## config.mk

```make
export PLATFORM = asap7
export DESIGN_NAME = mfm_write_encoder
export DESIGN_NICKNAME = d
export VERILOG_FILES = /design/src/rtl/mfm_pkg.sv /design/src/rtl/mfm_cell_timer.sv /design/src/rtl/mfm_write_encoder.sv
export SDC_FILE = /design/constraint.sdc
export NUM_CORES = 1
export LEC_CHECK = 0
export BUFFER_PORTS_ARGS = -buffer_cell BUFx2_ASAP7_75t_R
export CAP_MARGIN = 20
export CORE_MARGIN = 3
export CORE_UTILIZATION = 30
export CORNER = BC
export DETAILED_ROUTE_END_ITERATION = 16
export PLACE_DENSITY = 0.53
export SYNTH_ARGS = -nofsm -noshare
export SYNTH_HDL_FRONTEND = slang
export SYNTH_SLANG_ARGS = --single-unit
```

## constraint.sdc

```tcl
# times in ps, capacitances in fF
create_clock -name clk_50 -period 260 [get_ports clk_50]
set_input_delay 13 -clock clk_50 [delete_from_list [all_inputs] [get_ports clk_50]]
set_output_delay 13 -clock clk_50 [all_outputs]
set_load 0.5 [all_outputs]
```

## src/rtl/mfm_pkg.sv

```systemverilog
// Shared types and constants for the MFM write path.
package mfm_pkg;

    typedef enum logic [1:0] {
        IDLE  = 2'd0,
        CLOCK = 2'd1,
        DATA  = 2'd2
    } mfm_state_e;

    localparam int unsigned DEF_HALF_CELL_CYCLES = 5;
    localparam int unsigned DEF_PULSE_CYCLES     = 5;

    localparam logic [7:0]  A1_BYTE              = 8'hA1;
    localparam logic [15:0] A1_ENCODED           = 16'h4489;
    localparam logic [2:0]  A1_MISSING_CLOCK_IDX = 3'd2;

    // MFM clock bit: a pulse only between two zero data bits, unless an address mark removes it.
    function automatic logic mfm_clock_bit(input logic prev_d, input logic d, input logic suppress);
        return !prev_d && !d && !suppress;
    endfunction

endpackage

```

## src/rtl/mfm_cell_timer.sv

```systemverilog
// Half-cell timing and write-pulse width generation for the MFM write path.
module mfm_cell_timer #(
    parameter int unsigned HALF_CELL_CYCLES = 5,
    parameter int unsigned PULSE_CYCLES     = 5
) (
    input  logic clk_50,
    input  logic rst_n,
    input  logic run,
    input  logic start,
    input  logic fire,
    output logic half_end_c,
    output logic pulse_active_c
);
    localparam int unsigned HC_W = (HALF_CELL_CYCLES > 1) ? $clog2(HALF_CELL_CYCLES) : 1;
    localparam int unsigned PC_W = $clog2(PULSE_CYCLES + 1);

    logic [HC_W-1:0] hc;
    logic [PC_W-1:0] pc;

    assign half_end_c     = (hc == HC_W'(HALF_CELL_CYCLES - 1));
    // A new half cell decides the pulse immediately; otherwise the remaining width keeps it high.
    assign pulse_active_c = start ? fire : (pc != '0);

    always_ff @(posedge clk_50 or negedge rst_n) begin
        if (!rst_n) begin
            hc <= '0;
            pc <= '0;
        end else begin
            if (start || !run || half_end_c) begin
                hc <= '0;
            end else begin
                hc <= hc + HC_W'(1);
            end

            if (start) begin
                pc <= fire ? PC_W'(PULSE_CYCLES - 1) : '0;
            end else if (pc != '0) begin
                pc <= pc - PC_W'(1);
            end
        end
    end

endmodule

```

## src/rtl/mfm_write_encoder.sv

```systemverilog
// Byte-serial MFM write encoder: valid/ready bytes in, fixed-width raw_mfm write pulses out.
module mfm_write_encoder
    import mfm_pkg::*;
#(
    parameter int unsigned HALF_CELL_CYCLES = DEF_HALF_CELL_CYCLES,
    parameter int unsigned PULSE_CYCLES     = DEF_PULSE_CYCLES
) (
    input  logic       clk_50,
    input  logic       rst_n,
    input  logic [7:0] data_in,
    input  logic       mark_in,
    input  logic       data_valid,
    output logic       data_ready,
    output logic       raw_mfm,
    output logic       write_active
);
    mfm_state_e state, state_d;

    logic [7:0] hold_data, shift_data;
    logic       hold_mark, shift_mark;
    logic       hold_full, hold_full_d;
    logic [2:0] bit_idx;

    logic       accept_c, load_c, advance_c;
    logic       start_c, fire_c, half_end_c, pulse_active_c;
    logic       cur_bit_c, next_bit_c;
    logic [2:0] next_idx_c;

    assign accept_c   = data_valid && data_ready;
    assign cur_bit_c  = shift_data[bit_idx];
    assign next_idx_c = bit_idx - 3'd1;
    assign next_bit_c = shift_data[next_idx_c];

    mfm_cell_timer #(
        .HALF_CELL_CYCLES (HALF_CELL_CYCLES),
        .PULSE_CYCLES     (PULSE_CYCLES)
    ) u_cell_timer (
        .clk_50         (clk_50),
        .rst_n          (rst_n),
        .run            (state != IDLE),
        .start          (start_c),
        .fire           (fire_c),
        .half_end_c     (half_end_c),
        .pulse_active_c (pulse_active_c)
    );

    always_ff @(posedge clk_50 or negedge rst_n) begin
        if (!rst_n) begin
            state <= IDLE;
        end else begin
            state <= state_d;
        end
    end

    // The previous data bit is the current shift bit at the DATA->CLOCK edge, so the
    // clock bit of the next cell is decided there without a separate prev register.
    always_comb begin
        state_d     = state;
        load_c      = 1'b0;
        advance_c   = 1'b0;
        start_c     = 1'b0;
        fire_c      = 1'b0;
        unique case (state)
            IDLE: begin
                if (hold_full) begin
                    load_c  = 1'b1;
                    start_c = 1'b1;
                    fire_c  = mfm_clock_bit(1'b0, hold_data[7], 1'b0);
                    state_d = CLOCK;
                end
            end
            CLOCK: begin
                if (half_end_c) begin
                    start_c = 1'b1;
                    fire_c  = cur_bit_c;
                    state_d = DATA;
                end
            end
            DATA: begin
                if (half_end_c) begin
                    if (bit_idx != 3'd0) begin
                        advance_c = 1'b1;
                        start_c   = 1'b1;
                        fire_c    = mfm_clock_bit(cur_bit_c, next_bit_c,
                                                  shift_mark && (next_idx_c == A1_MISSING_CLOCK_IDX));
                        state_d   = CLOCK;
                    end else if (hold_full) begin
                        load_c  = 1'b1;
                        start_c = 1'b1;
                        fire_c  = mfm_clock_bit(cur_bit_c, hold_data[7], 1'b0);
                        state_d = CLOCK;
                    end else begin
                        state_d = IDLE;
                    end
                end
            end
            default: state_d = IDLE;
        endcase
    end

    always_comb begin
        hold_full_d = hold_full;
        if (accept_c) begin
            hold_full_d = 1'b1;
        end else if (load_c) begin
            hold_full_d = 1'b0;
        end
    end

    always_ff @(posedge clk_50 or negedge rst_n) begin
        if (!rst_n) begin
            hold_data    <= '0;
            hold_mark    <= 1'b0;
            hold_full    <= 1'b0;
            shift_data   <= '0;
            shift_mark   <= 1'b0;
            bit_idx      <= 3'd7;
            data_ready   <= 1'b1;
            raw_mfm      <= 1'b0;
            write_active <= 1'b0;
        end else begin
            hold_full    <= hold_full_d;
            data_ready   <= !hold_full_d;
            raw_mfm      <= pulse_active_c;
            write_active <= (state_d != IDLE);
            if (accept_c) begin
                hold_data <= data_in;
                hold_mark <= mark_in;
            end
            if (load_c) begin
                shift_data <= hold_data;
                shift_mark <= hold_mark;
                bit_idx    <= 3'd7;
            end else if (advance_c) begin
                bit_idx <= next_idx_c;
            end
        end
    end

endmodule

```

==> results of run 1 <==
## routing by layer
metal  share of wire [%]  up-vias  GRT usage [%]
M1                     -      663              -
M2                    41      942           4.93
M3                    44       57           4.07
M4                   9.5       14           1.35
M5                   5.1        0           1.23
M6                     0        0              0
M7                     0        -              0
## worst paths after layout
check	slack, ps	start	to
worst max-delay path	47	bit_idx[0]	u_cell_timer.pc[2]
worst min-delay path	-0.7	rst_n	u_cell_timer.hc[1]
worst max register to register	47	bit_idx[0]	u_cell_timer.pc[2]
worst min register to register	41	shift_mark	shift_mark
max in group asynchronous	204	rst_n	bit_idx[1]
min in group clk_50	5	data_valid	hold_data[7]
## state kept, by name (all words and copies together), names as in the netlist
name	cells
data_ready	1
shift_data	8
hold_mark	1
hold_data	8
bit_idx	3
raw_mfm	1
u_cell_timer.pc	3
u_cell_timer.hc	3
hold_full	1
shift_mark	1
state	2
write_active	1
## power by group through the flow
stage / clock network [mW] / logic, mW / registers, mW
after floorplan: 0 / 0.364 / 0.380
after global placement: 0 / 0.371 / 0.400
after detailed placement: 0 / 0.372 / 0.400
after CTS: 0.121 / 0.379 / 0.394
after global routing: 0.127 / 0.396 / 0.400
final: 0.119 / 0.376 / 0.393
## per-stage QoR
step | setup WS [ps] | util [%]
6_report | 47.1 | 38.1
5_1_grt | 41.9 | 38.1
4_1_cts | 47.9 | 38.1
3_5_place_dp | 51.3 | 35.5
3_3_place_gp | 52.5 | 35.5
2_1_floorplan | 70.7 | -
## area by class of cell
| cell class | count | share of cell area (%) |
|---|---|---|
| multi-input cells | 107 | 35.6 |
| clock inverters | 2 | 0.512 |
| repair buffers | 36 | 8.70 |
| well taps | 66 | 6.14 |
| flip-flops and latches | 33 | 39.9 |
| tie cells | 33 | 4.61 |
| inverters | 20 | 2.79 |
| clock buffers | 6 | 1.72 |
## logic make-up after synthesis
kind of cell              after synthesis  synth area share [%]
buffers and inverters                  28                  7.93
AOI/OAI and AO/OA                      43                  17.8
xor gates and xnor gates                3                  1.87
and+or+nand+nor                        61                  23.6
other                                   1                 0.170
DFF                                    33                  48.6
## what timing repair did
action,CTS,global route
hold endpoints to repair,38,0
hold buffers,19,0
setup buffers,0,0
## synth_stat cells
library cell and count:
AO221x1 1, BUFx3 1, DFFASRHQNx1 33, AND2x4 1, OR3x2 2, OA33x2 1
AOI21x1 3, AND3x1 5, NAND3x2 1, BUFx12f 2, NAND2x1 16, OR4x2 1
AO31x2 1, OR2x2 2, AO22x1 1, BUFx6f 2, BUFx4f 1, OR4x1 4
INVx1 20, BUFx2 2, OA21x2 8, NAND3x1 2, AND2x2 6, AO21x1 17
XNOR2x2 1, OR3x1 3, NAND2x2 2, AND3x2 2, NOR2x1 13, OAI21x1 1
TIEHIx1 1, NOR3x1 1, XOR2x2 2, OA211x2 10
==> metrics.md, run 1 <==
| Metric | Value |
|---|---|
| Status | complete, but fails checks |
| Violations in the final reports | negative hold slack |
| Number of stages on the worst setup path | 7 |
| Worst Clk Skew | 3.68 ps |
| Critical Path Start Type | register |
| Clock buffers created by TritonCTS | 5 |
| Data required time at the worst endpoint | 286 ps |
| Depth of the CTS H-tree | 2 |
| Clock tree from TritonCTS | built |
| Leading cell types by total area after synthesis | DFFASRHQNx1, AO21x1, NAND2x1, OA211x2, NOR2x1 |
| Int Pwr | 563 uW |
| Maximum fanout along the worst path | 12 |
| Fraction of power consumed by combinational cells | 42.4% |
| Final setup violation count | 0 |
| Standby leakage power | 15.3 nW |
| Slowest-stage cell, CP | DFFASRHQNx1 |
| DP HPWL | 315 um |
| Clk sink count | 33 |
| Cell area after synthesis | 25.7 um2 |
| Max VDD drop | 4.39 mV |
| Die Span Y | 15.3 um |
| Slew Limit Headroom | 63.1% |
| Initial DRT Pass Iterations | 3 |
| Instance area after placement | 29.2 um2 |
| Clock-pin slew reported for the worst setup and hold paths after clock tree synthesis | 25 ps |
| Most common library cell in the layout ignoring fill and taps | BUFx2 |
| MaxCap Viol Count | 0 |
| Area of the multi-input gates | 11.2 um2 |
| Yosys top cell area share | 48.6% |
| P&R area growth vs syn | 21.7% |
| Mean Syn Cell Area | 0.152 um2 |
| Buffer levels on the longest clock path | 2 |
| Average wire per cell in the routed design | 1.42 um |
| Bufs and invs on worst path | 1 |
| Quantity of I/O buffers inserted on ports | 14 |
| Post-CTS resize count | 0 |
| Finished layout cell area | 31.3 um2 |
| Setup repair after global routing missed its margin | no |
| Delay contributed by the slowest stage of the critical path | 57 ps |
| Routed wl M3 | 188 um |
| Worst-margin pin slew | 118 ps |
| Power density over the cells | 28300 nW/um2 |
| Length of routed M4 wiring | 41 um |
| Worst-case reg-to-reg path depth | 7 |
| Maximum number of pins on one net before global-route repair | 34 |
| Fraction of layout instances using a drive strength above 1 | 35.4% |
| Most used cells in the layout excluding fill and tap cells | BUFx2, DFFASRHQNx1, TIEHIx1 |
| Post-layout minimum cycle time | 213 ps |
| Sequential element share of the synthesized area | 48.6% |
| Vias per cell | 5.53 |
| Net switching power | 325 uW |
| Count of final hold-check violations | 6 |
| Count of final max-slew check failures | 0 |
| Area of the die | 233 um2 |
| Final GP Congestion | 0.504 |
| Grt ovf | 0 |
| Standard-cell rows | 33 |
| Post-synth cell types | 34 |
| Worst Setup End Kind | register |
| Footprint of the flip-flops and latches | 12.5 um2 |
| Net switching share of the total power | 36.6% |
| Number of register bits inferred by synthesis | 33 |
| Cell Count Post-Placement | 276 |
| Seq pwr share | 44.2% |
| Antenna viol nets, final | 0 |
| Cell type group with the largest total delay on the critical path | simple AND/OR/NAND/NOR gates |
| X dimension of the die | 15.3 um |
| Number of filler instances in the final layout | 438 |
| Root buffer cell | BUFx2 |
| Highest attainable clock frequency | 4700 MHz |
| I/O Pins | 15 |
| Post-route DRC | 0 |
| Overall fraction of global-route tracks in use | 2.34% |
| Final Cycle Share | 81.9% |
| Part of the power in the clock network | 13.4% |
| Largest area contributor in the synthesized netlist | DFFASRHQNx1 |
| Wire length of the first global-routing pass | 703 um |
| Final total negative setup slack | 0 ps |
| Final Non-Filler Cells | 303 |
| Starting density of the core | 31.3% |
| Total number of yosys warnings | 1 |
| Sum of internal, switching and leakage power | 888 uW |
| Instance count of the mapped netlist | 169 |
| Starting DRC count in detailed routing | 52 |
| Detailed-route via count | 1676 |
| Number of nets at the end of the flow | 248 |
| Worst hold-check slack | -0.708 ps |
| Via count of the first global-routing pass | 1482 |
| Arrival time at the worst endpoint | 239 ps |
| Aggregate routed wire length | 430 um |
| Worst path cell trace | BUFx3 -> NAND2x1 -> OA211x2 -> OR3x2 -> AO221x1 -> AND3x2 -> NAND2x2 |
| Core ar. | 82.3 um2 |
| Worst setup path category | register to register |
| Antenna fix cells | 0 |
| Worst-skew pair later-pin latency | 39 ps |
| M2 wire length | 178 um |
| Path type of the worst min-delay path | input pin to async pin |
No activity file was read; power rests on OpenSTA's default activity.
==> run 2: changes to the inputs <==
--- a/config.mk
+++ b/config.mk
@@ -11,7 +11,7 @@
 export CORE_UTILIZATION = 30
 export CORNER = BC
 export DETAILED_ROUTE_END_ITERATION = 16
-export PLACE_DENSITY = 0.53
+export PLACE_DENSITY = 0.54
 export SYNTH_ARGS = -nofsm -noshare
 export SYNTH_HDL_FRONTEND = slang
 export SYNTH_SLANG_ARGS = --single-unit
==> constraint.sdc (replaced) <==
# times in ps, capacitances in fF
create_clock -name clk_50 -period 190 [get_ports clk_50]
set_input_delay 9.5 -clock clk_50 [delete_from_list [all_inputs] [get_ports clk_50]]
set_output_delay 9.5 -clock clk_50 [all_outputs]
set_load 0.5 [all_outputs]
==> run 2 against run 1 <==
The run ends with negative setup slack unresolved. Clock power is 28% higher. Fmax is 9.2% higher. Combinational power is 64% higher. Critical path type unchanged.
==> metrics.md, run 2 (same netlist as run 1, synthesis figures left out) <==
| Metric | Value |
|---|---|
| Status | complete, but fails checks |
| Violations in the final reports | negative setup slack |
| Area of the die | 233 um2 |
| Cell Count Post-Placement | 289 |
| Post-layout minimum cycle time | 195 ps |
| Standby leakage power | 17.7 nW |
| Final Cycle Share | 103% |
| I/O Pins | 15 |
| Clock buffers created by TritonCTS | 5 |
| Starting density of the core | 31.3% |
| Power density over the cells | 38600 nW/um2 |
| Finished Core Util | 40.7% |
| Initial DRT Pass Iterations | 3 |
| Fraction of layout instances using a drive strength above 1 | 41.9% |
| Arrival time at the worst endpoint | 220 ps |
| Detailed-route via count | 1722 |
| Maximum number of pins on one net before global-route repair | 19 |
| R2R Setup Slk | -5 ps |
| Leading registers by flop count | hold_data x8, shift_data x8 |
| Number of filler instances in the final layout | 427 |
| Highest attainable clock frequency | 5130 MHz |
| Core ar. | 82.3 um2 |
| Standard-cell rows | 33 |
| X dimension of the die | 15.3 um |
| Slowest-stage cell, CP | DFFASRHQNx1 |
| Wire length of the first global-routing pass | 770 um |
| Number of nets at the end of the flow | 272 |
| DP HPWL | 350 um |
| Quantity of I/O buffers inserted on ports | 14 |
| Critical R2R Launch | bit_idx[1] |
| Worst Clk Skew | 3.55 ps |
| Count of final hold-check violations | 0 |
| Worst setup path category | register to register |
| Depth of the CTS H-tree | 2 |
| Path type of the worst min-delay path | input pin to async pin |
| Most common library cell in the layout ignoring fill and taps | BUFx2 |
| Critical Path Start Type | register |
| Buffer levels on the longest clock path | 2 |
| Worst hold-check slack | 2.51 ps |
| MaxCap Viol Count | 0 |
| Final total negative setup slack | -9.44 ps |
| Final GP Congestion | 0.518 |
| Count of final max-slew check failures | 0 |
| Worst path cell trace | BUFx3 -> NAND2x1 -> OA211x2 -> OR4x1 -> AO221x1 -> AND3x2 -> NAND2x2 |
| Worst-case reg-to-reg path depth | 7 |
| Aggregate routed wire length | 478 um |
| Via count of the first global-routing pass | 1604 |
| Worst-skew pair later-pin latency | 38 ps |
| Antenna viol nets, final | 0 |
| Die Span Y | 15.3 um |
| Length of routed M4 wiring | 34 um |
| Starting DRC count in detailed routing | 26 |
| Final Non-Filler Cells | 326 |
| Worst reg2reg path endpoint | u_cell_timer.pc[2] |
| Bufs and invs on worst path | 1 |
| Final setup violation count | 2 |
| Post-route DRC | 0 |
| Clock-pin slew reported for the worst setup and hold paths after clock tree synthesis | 24 ps |
| Clock tree from TritonCTS | built |
| Setup slack after layout | -4.94 ps |
| Slew Limit Headroom | 80.3% |
| Antenna fix cells | 0 |
| Maximum fanout along the worst path | 7 |
| Max VDD drop | 6.15 mV |
| Cell type group with the largest total delay on the critical path | simple AND/OR/NAND/NOR gates |
| Highest routed layer | M5 |
| Vias per cell | 5.28 |
| Root buffer cell | BUFx2 |
| Grt ovf | 0 |
| Setup repair after global routing missed its margin | yes |
| Most used cells in the layout excluding fill and tap cells | BUFx2, DFFASRHQNx1, TIEHIx1 |
| Routed wl M3 | 232 um |
| Sum of internal, switching and leakage power | 1.29 mW |
| Worst-margin pin slew | 63.0 ps |
| P&R area growth vs syn | 30.1% |
| M2 wire length | 191 um |
| Delay contributed by the slowest stage of the critical path | 51 ps |
| Worst Setup End Kind | register |
| Clk sink count | 33 |
| Overall fraction of global-route tracks in use | 2.54% |
| Data required time at the worst endpoint | 215 ps |
| Average wire per cell in the routed design | 1.47 um |
==> run 2: changes by cell type in the layout (fill, tap and decap cells not counted), sizes merged <==
cell,before,now
INV,22,21
BUF,42,66
==> run 2: worst min-delay path, delay by kind of cell <==
family,cells,cell delay [ps]
buf+inv,4,51
==> run 2: stage by stage <==
| step | setup slack [ps] | instance area, um2 |
|---|---|---|
| after floorplan | 0.711 | 27.1 |
| after global placement | 1.23 | 30.5 |
| after detailed placement | 0.862 | 30.5 |
| after CTS | -5.93 | 32.8 |
| after global routing | -11.7 | 33.5 |
| final | -4.94 | 33.5 |
==> run 2: what timing repair did <==
| action | CTS | global route |
|---|---|---|
| pin swaps | 0 | 3 |
| resized for setup | 2 | 2 |
| hold endpoints to repair | 31 | 0 |
| setup buffers | 1 | 6 |
| cloned | 0 | 1 |
| hold buffers | 22 | 0 |
| setup endpoints to repair | 6 | 11 |
==> run 2: worst max-delay path by stage <==
stage	depth (start not counted)	to	from
global route	7	u_cell_timer.pc[2]	bit_idx[1]
detailed placement	7	raw_mfm	bit_idx[1]
finish	7	u_cell_timer.pc[2]	bit_idx[1]
floorplan	7	u_cell_timer.pc[2]	bit_idx[1]
global placement	7	raw_mfm	bit_idx[1]
CTS	7	u_cell_timer.pc[2]	bit_idx[1]
==> run 2: cell type report <==
class / instances / area [um2] / share of cell area [%]
inverters: 20 / 0.875 / 2.61
flip-flops and latches: 33 / 12.5 / 37.4
tie cells: 33 / 1.44 / 4.31
clock buffers: 6 / 0.539 / 1.61
clock inverters: 1 / 0.0875 / 0.261
repair buffers: 60 / 4.93 / 14.7
multi-input cells: 107 / 11.2 / 33.4
well taps: 66 / 1.92 / 5.75
==> run 2: metal layers <==
layer	global-route usage, %	vias up
M7	0	-
M6	0	0
M5	1.09	0
M4	1.26	12
M3	4.80	38
M2	5.27	962
M1	-	710
==> run 2: where the power goes <==
group / internal (mW) / total (mW) / switching (mW)
sequential: 0.429 / 0.523 / 0.0931
clock: 0.0625 / 0.152 / 0.0898
combinational: 0.341 / 0.617 / 0.275
==> run 3: changes to the inputs <==
--- a/config.mk
+++ b/config.mk
@@ -11,7 +11,7 @@
 export CORE_UTILIZATION = 30
 export CORNER = BC
 export DETAILED_ROUTE_END_ITERATION = 16
-export PLACE_DENSITY = 0.54
+export PLACE_DENSITY = 0.55
 export SYNTH_ARGS = -nofsm -noshare
 export SYNTH_HDL_FRONTEND = slang
 export SYNTH_SLANG_ARGS = --single-unit
==> run 3 against run 2 <==
The run still ends with negative setup slack unresolved. Die area is the same. Setup slack gained 2.0 ps. Combinational power shrank 5.7%. Global-route usage is essentially flat. Count of clock-buffer cells in the layout grew 2. Worst hold slack gained 0.27 ps. Critical path type unchanged. Non-clock buffer count shrank 7. Critical endpoint unchanged. Clock power grew 33%. Sequential share of layout area grew 0.41 points.
==> metrics.md, run 3 (same netlist as run 1, synthesis figures left out) <==
| Metric | Value |
|---|---|
| Overall fraction of global-route tracks in use | 2.50% |
| Sum of internal, switching and leakage power | 1.31 mW |
| MaxCap Viol Count | 0 |
| Path type of the worst min-delay path | input pin to register |
| Violations in the final reports | negative setup slack |
| I/O Pins | 15 |
| M2 track demand over resource in global routing | 5.08% |
| Worst slack at placement | 0.644 ps |
| M2 wire length | 174 um |
| Final Cycle Share | 102% |
| Worst-skew pair later-pin latency | 38 ps |
| Starting DRC count in detailed routing | 70 |
| Antenna viol nets, final | 0 |
| Worst path cell trace | BUFx6f -> AND3x2 -> AO21x1 -> OR4x1 -> AO221x1 -> AND3x2 -> NAND2x2 |
| Number of nets at the end of the flow | 265 |
| Routed wl M3 | 215 um |
| Arrival time at the worst endpoint | 218 ps |
| Data required time at the worst endpoint | 215 ps |
| Wire length of the first global-routing pass | 760 um |
| Clk sink count | 33 |
| Clock buffers created by TritonCTS | 5 |
| Global routing's busiest layer | M2 |
| Bufs and invs on worst path | 1 |
| Maximum number of pins on one net before global-route repair | 19 |
| Slew Limit Headroom | 80.8% |
| Initial DRT Pass Iterations | 2 |
| Post-layout minimum cycle time | 193 ps |
| Standby leakage power | 17.3 nW |
| Depth of the CTS H-tree | 2 |
| Vias per cell | 5.47 |
| Net switching share of the total power | 34.3% |
| X dimension of the die | 15.3 um |
| Antenna fix cells | 0 |
| Quantity of I/O buffers inserted on ports | 14 |
| Setup slack after layout | -2.95 ps |
| Standard-cell rows | 33 |
| Cell Count Post-Placement | 286 |
| Most numerous cell on the critical path | AND3x2 |
| Final GP Congestion | 0.536 |
| DP HPWL | 340 um |
| P&R area growth vs syn | 28.7% |
| Fraction of layout instances using a drive strength above 1 | 40.2% |
| Worst-margin pin slew | 61.4 ps |
| Average wire per cell in the routed design | 1.40 um |
| Count of final max-slew check failures | 0 |
| M3 routing resource usage after global routing | 4.86% |
| Worst setup path category | register to register |
| Clock-pin slew reported for the worst setup and hold paths after clock tree synthesis | 24 ps |
| Setup repair after global routing missed its margin | yes |
| Status | complete, but fails checks |
| M4 usage | 1.04% |
| Worst Setup End Kind | register |
| Leading registers by flop count | hold_data x8, shift_data x8 |
| Die Span Y | 15.3 um |
| Area of the die | 233 um2 |
| Final setup violation count | 2 |
| Delay contributed by the slowest stage of the critical path | 48 ps |
| Power density over the cells | 39400 nW/um2 |
| Highest attainable clock frequency | 5180 MHz |
| Worst Clk Skew | 3.13 ps |
| Critical Path Start Type | register |
| Root buffer cell | BUFx2 |
| Clock tree from TritonCTS | built |
| Count of final hold-check violations | 0 |
| Final Non-Filler Cells | 320 |
| Cell type group with the largest total delay on the critical path | simple AND/OR/NAND/NOR gates |
| Seq pwr share | 40.0% |
| Post-route DRC | 0 |
| Most common library cell in the layout ignoring fill and taps | BUFx2 |
| Int Pwr | 859 uW |
| Part of the power in the clock network | 15.5% |
| Aggregate routed wire length | 449 um |
| Grt ovf | 0 |
| Starting density of the core | 31.3% |
| Max VDD drop | 6.85 mV |
| Buffer levels on the longest clock path | 2 |
| Slowest-stage cell, CP | DFFASRHQNx1 |
| Maximum fanout along the worst path | 11 |
| Length of routed M4 wiring | 33 um |
| Detailed-route via count | 1751 |
| Fraction of power consumed by combinational cells | 44.5% |
| Net switching power | 448 uW |
| Most used cells in the layout excluding fill and tap cells | BUFx2, DFFASRHQNx1, TIEHIx1 |
| Via count of the first global-routing pass | 1665 |
| Core ar. | 82.3 um2 |
-- run 3: changes by cell type in the layout (fill, tap and decap cells not counted), sizes merged --
cell / delta
INV: -1
BUF: -5
-- run 3: timing repair --
| item | in CTS | in global routing |
|---|---|---|
| gates cloned | 0 | 0 |
| resized for setup | 0 | 1 |
| endpoints found under the hold margin | 24 | 0 |
| setup buffers | 3 | 2 |
| hold buffers | 21 | 0 |
| setup endpoints to repair | 2 | 12 |
| pin swaps | 0 | 2 |
-- run 3: path summary, 6_finish.rpt --
| check | startpoint | slack [ps] | endpoint | cells past startpoint |
|---|---|---|---|---|
| setup / recovery | bit_idx[1] | -3 | u_cell_timer.pc[2] | 7 |
| hold / removal | data_valid | 3 | hold_data[7] | 4 |
| setup reg to reg | bit_idx[1] | -3 | u_cell_timer.pc[2] | 7 |
| hold reg to reg | hold_data[0] | 41 | shift_data[0] | 1 |
| max in group asynchronous | rst_n | 147 | bit_idx[0] | 4 |
| min in group asynchronous | rst_n | 6 | u_cell_timer.pc[1] | 4 |
-- run 3: metrics by stage --
stage	util [%]	hold slack [ps]	cell area (um2)	TNS, ps
after floorplan	-	-16.3	27.1	0
after global placement	36.8	18.8	30.2	0
after detailed placement	36.8	17.9	30.2	0
after CTS	40.0	1.47	32.9	-5.99
after global routing	40.3	0.964	33.1	-20.8
final	40.3	2.78	33.1	-5.46
-- run 3: power groups by stage --
stage	Clock, mW	Combinational [mW]	Sequential, mW
after floorplan	0	0.498	0.520
after global placement	0	0.550	0.534
after detailed placement	0	0.554	0.533
after CTS	0.205	0.569	0.525
after global routing	0.214	0.613	0.532
final	0.202	0.582	0.523
-- run 3: area by class of cell --
class                      instances  area, um2
timing repair buffer              53       4.30
tap                               66       1.92
inverter                          20      0.875
multi-input combinational        107       11.2
tie                               33       1.44
clock buffer                       8      0.904
sequential                        33       12.5
fill                             424       49.1
-- run 3: layer usage --
metal | up-vias | share of wire [%]
M5 | 0 | 5.6
M2 | 984 | 39
M7 | - | 0
M6 | 0 | 0
M3 | 57 | 48
M1 | 697 | -
M4 | 13 | 7.3
-- run 3: worst min-delay path, delay by kind of cell --
| family | cells | cell delay, ps |
|---|---|---|
| simple gates | 1 | 10 |
| buf+inv | 2 | 23 |
| compound gates | 1 | 12 |
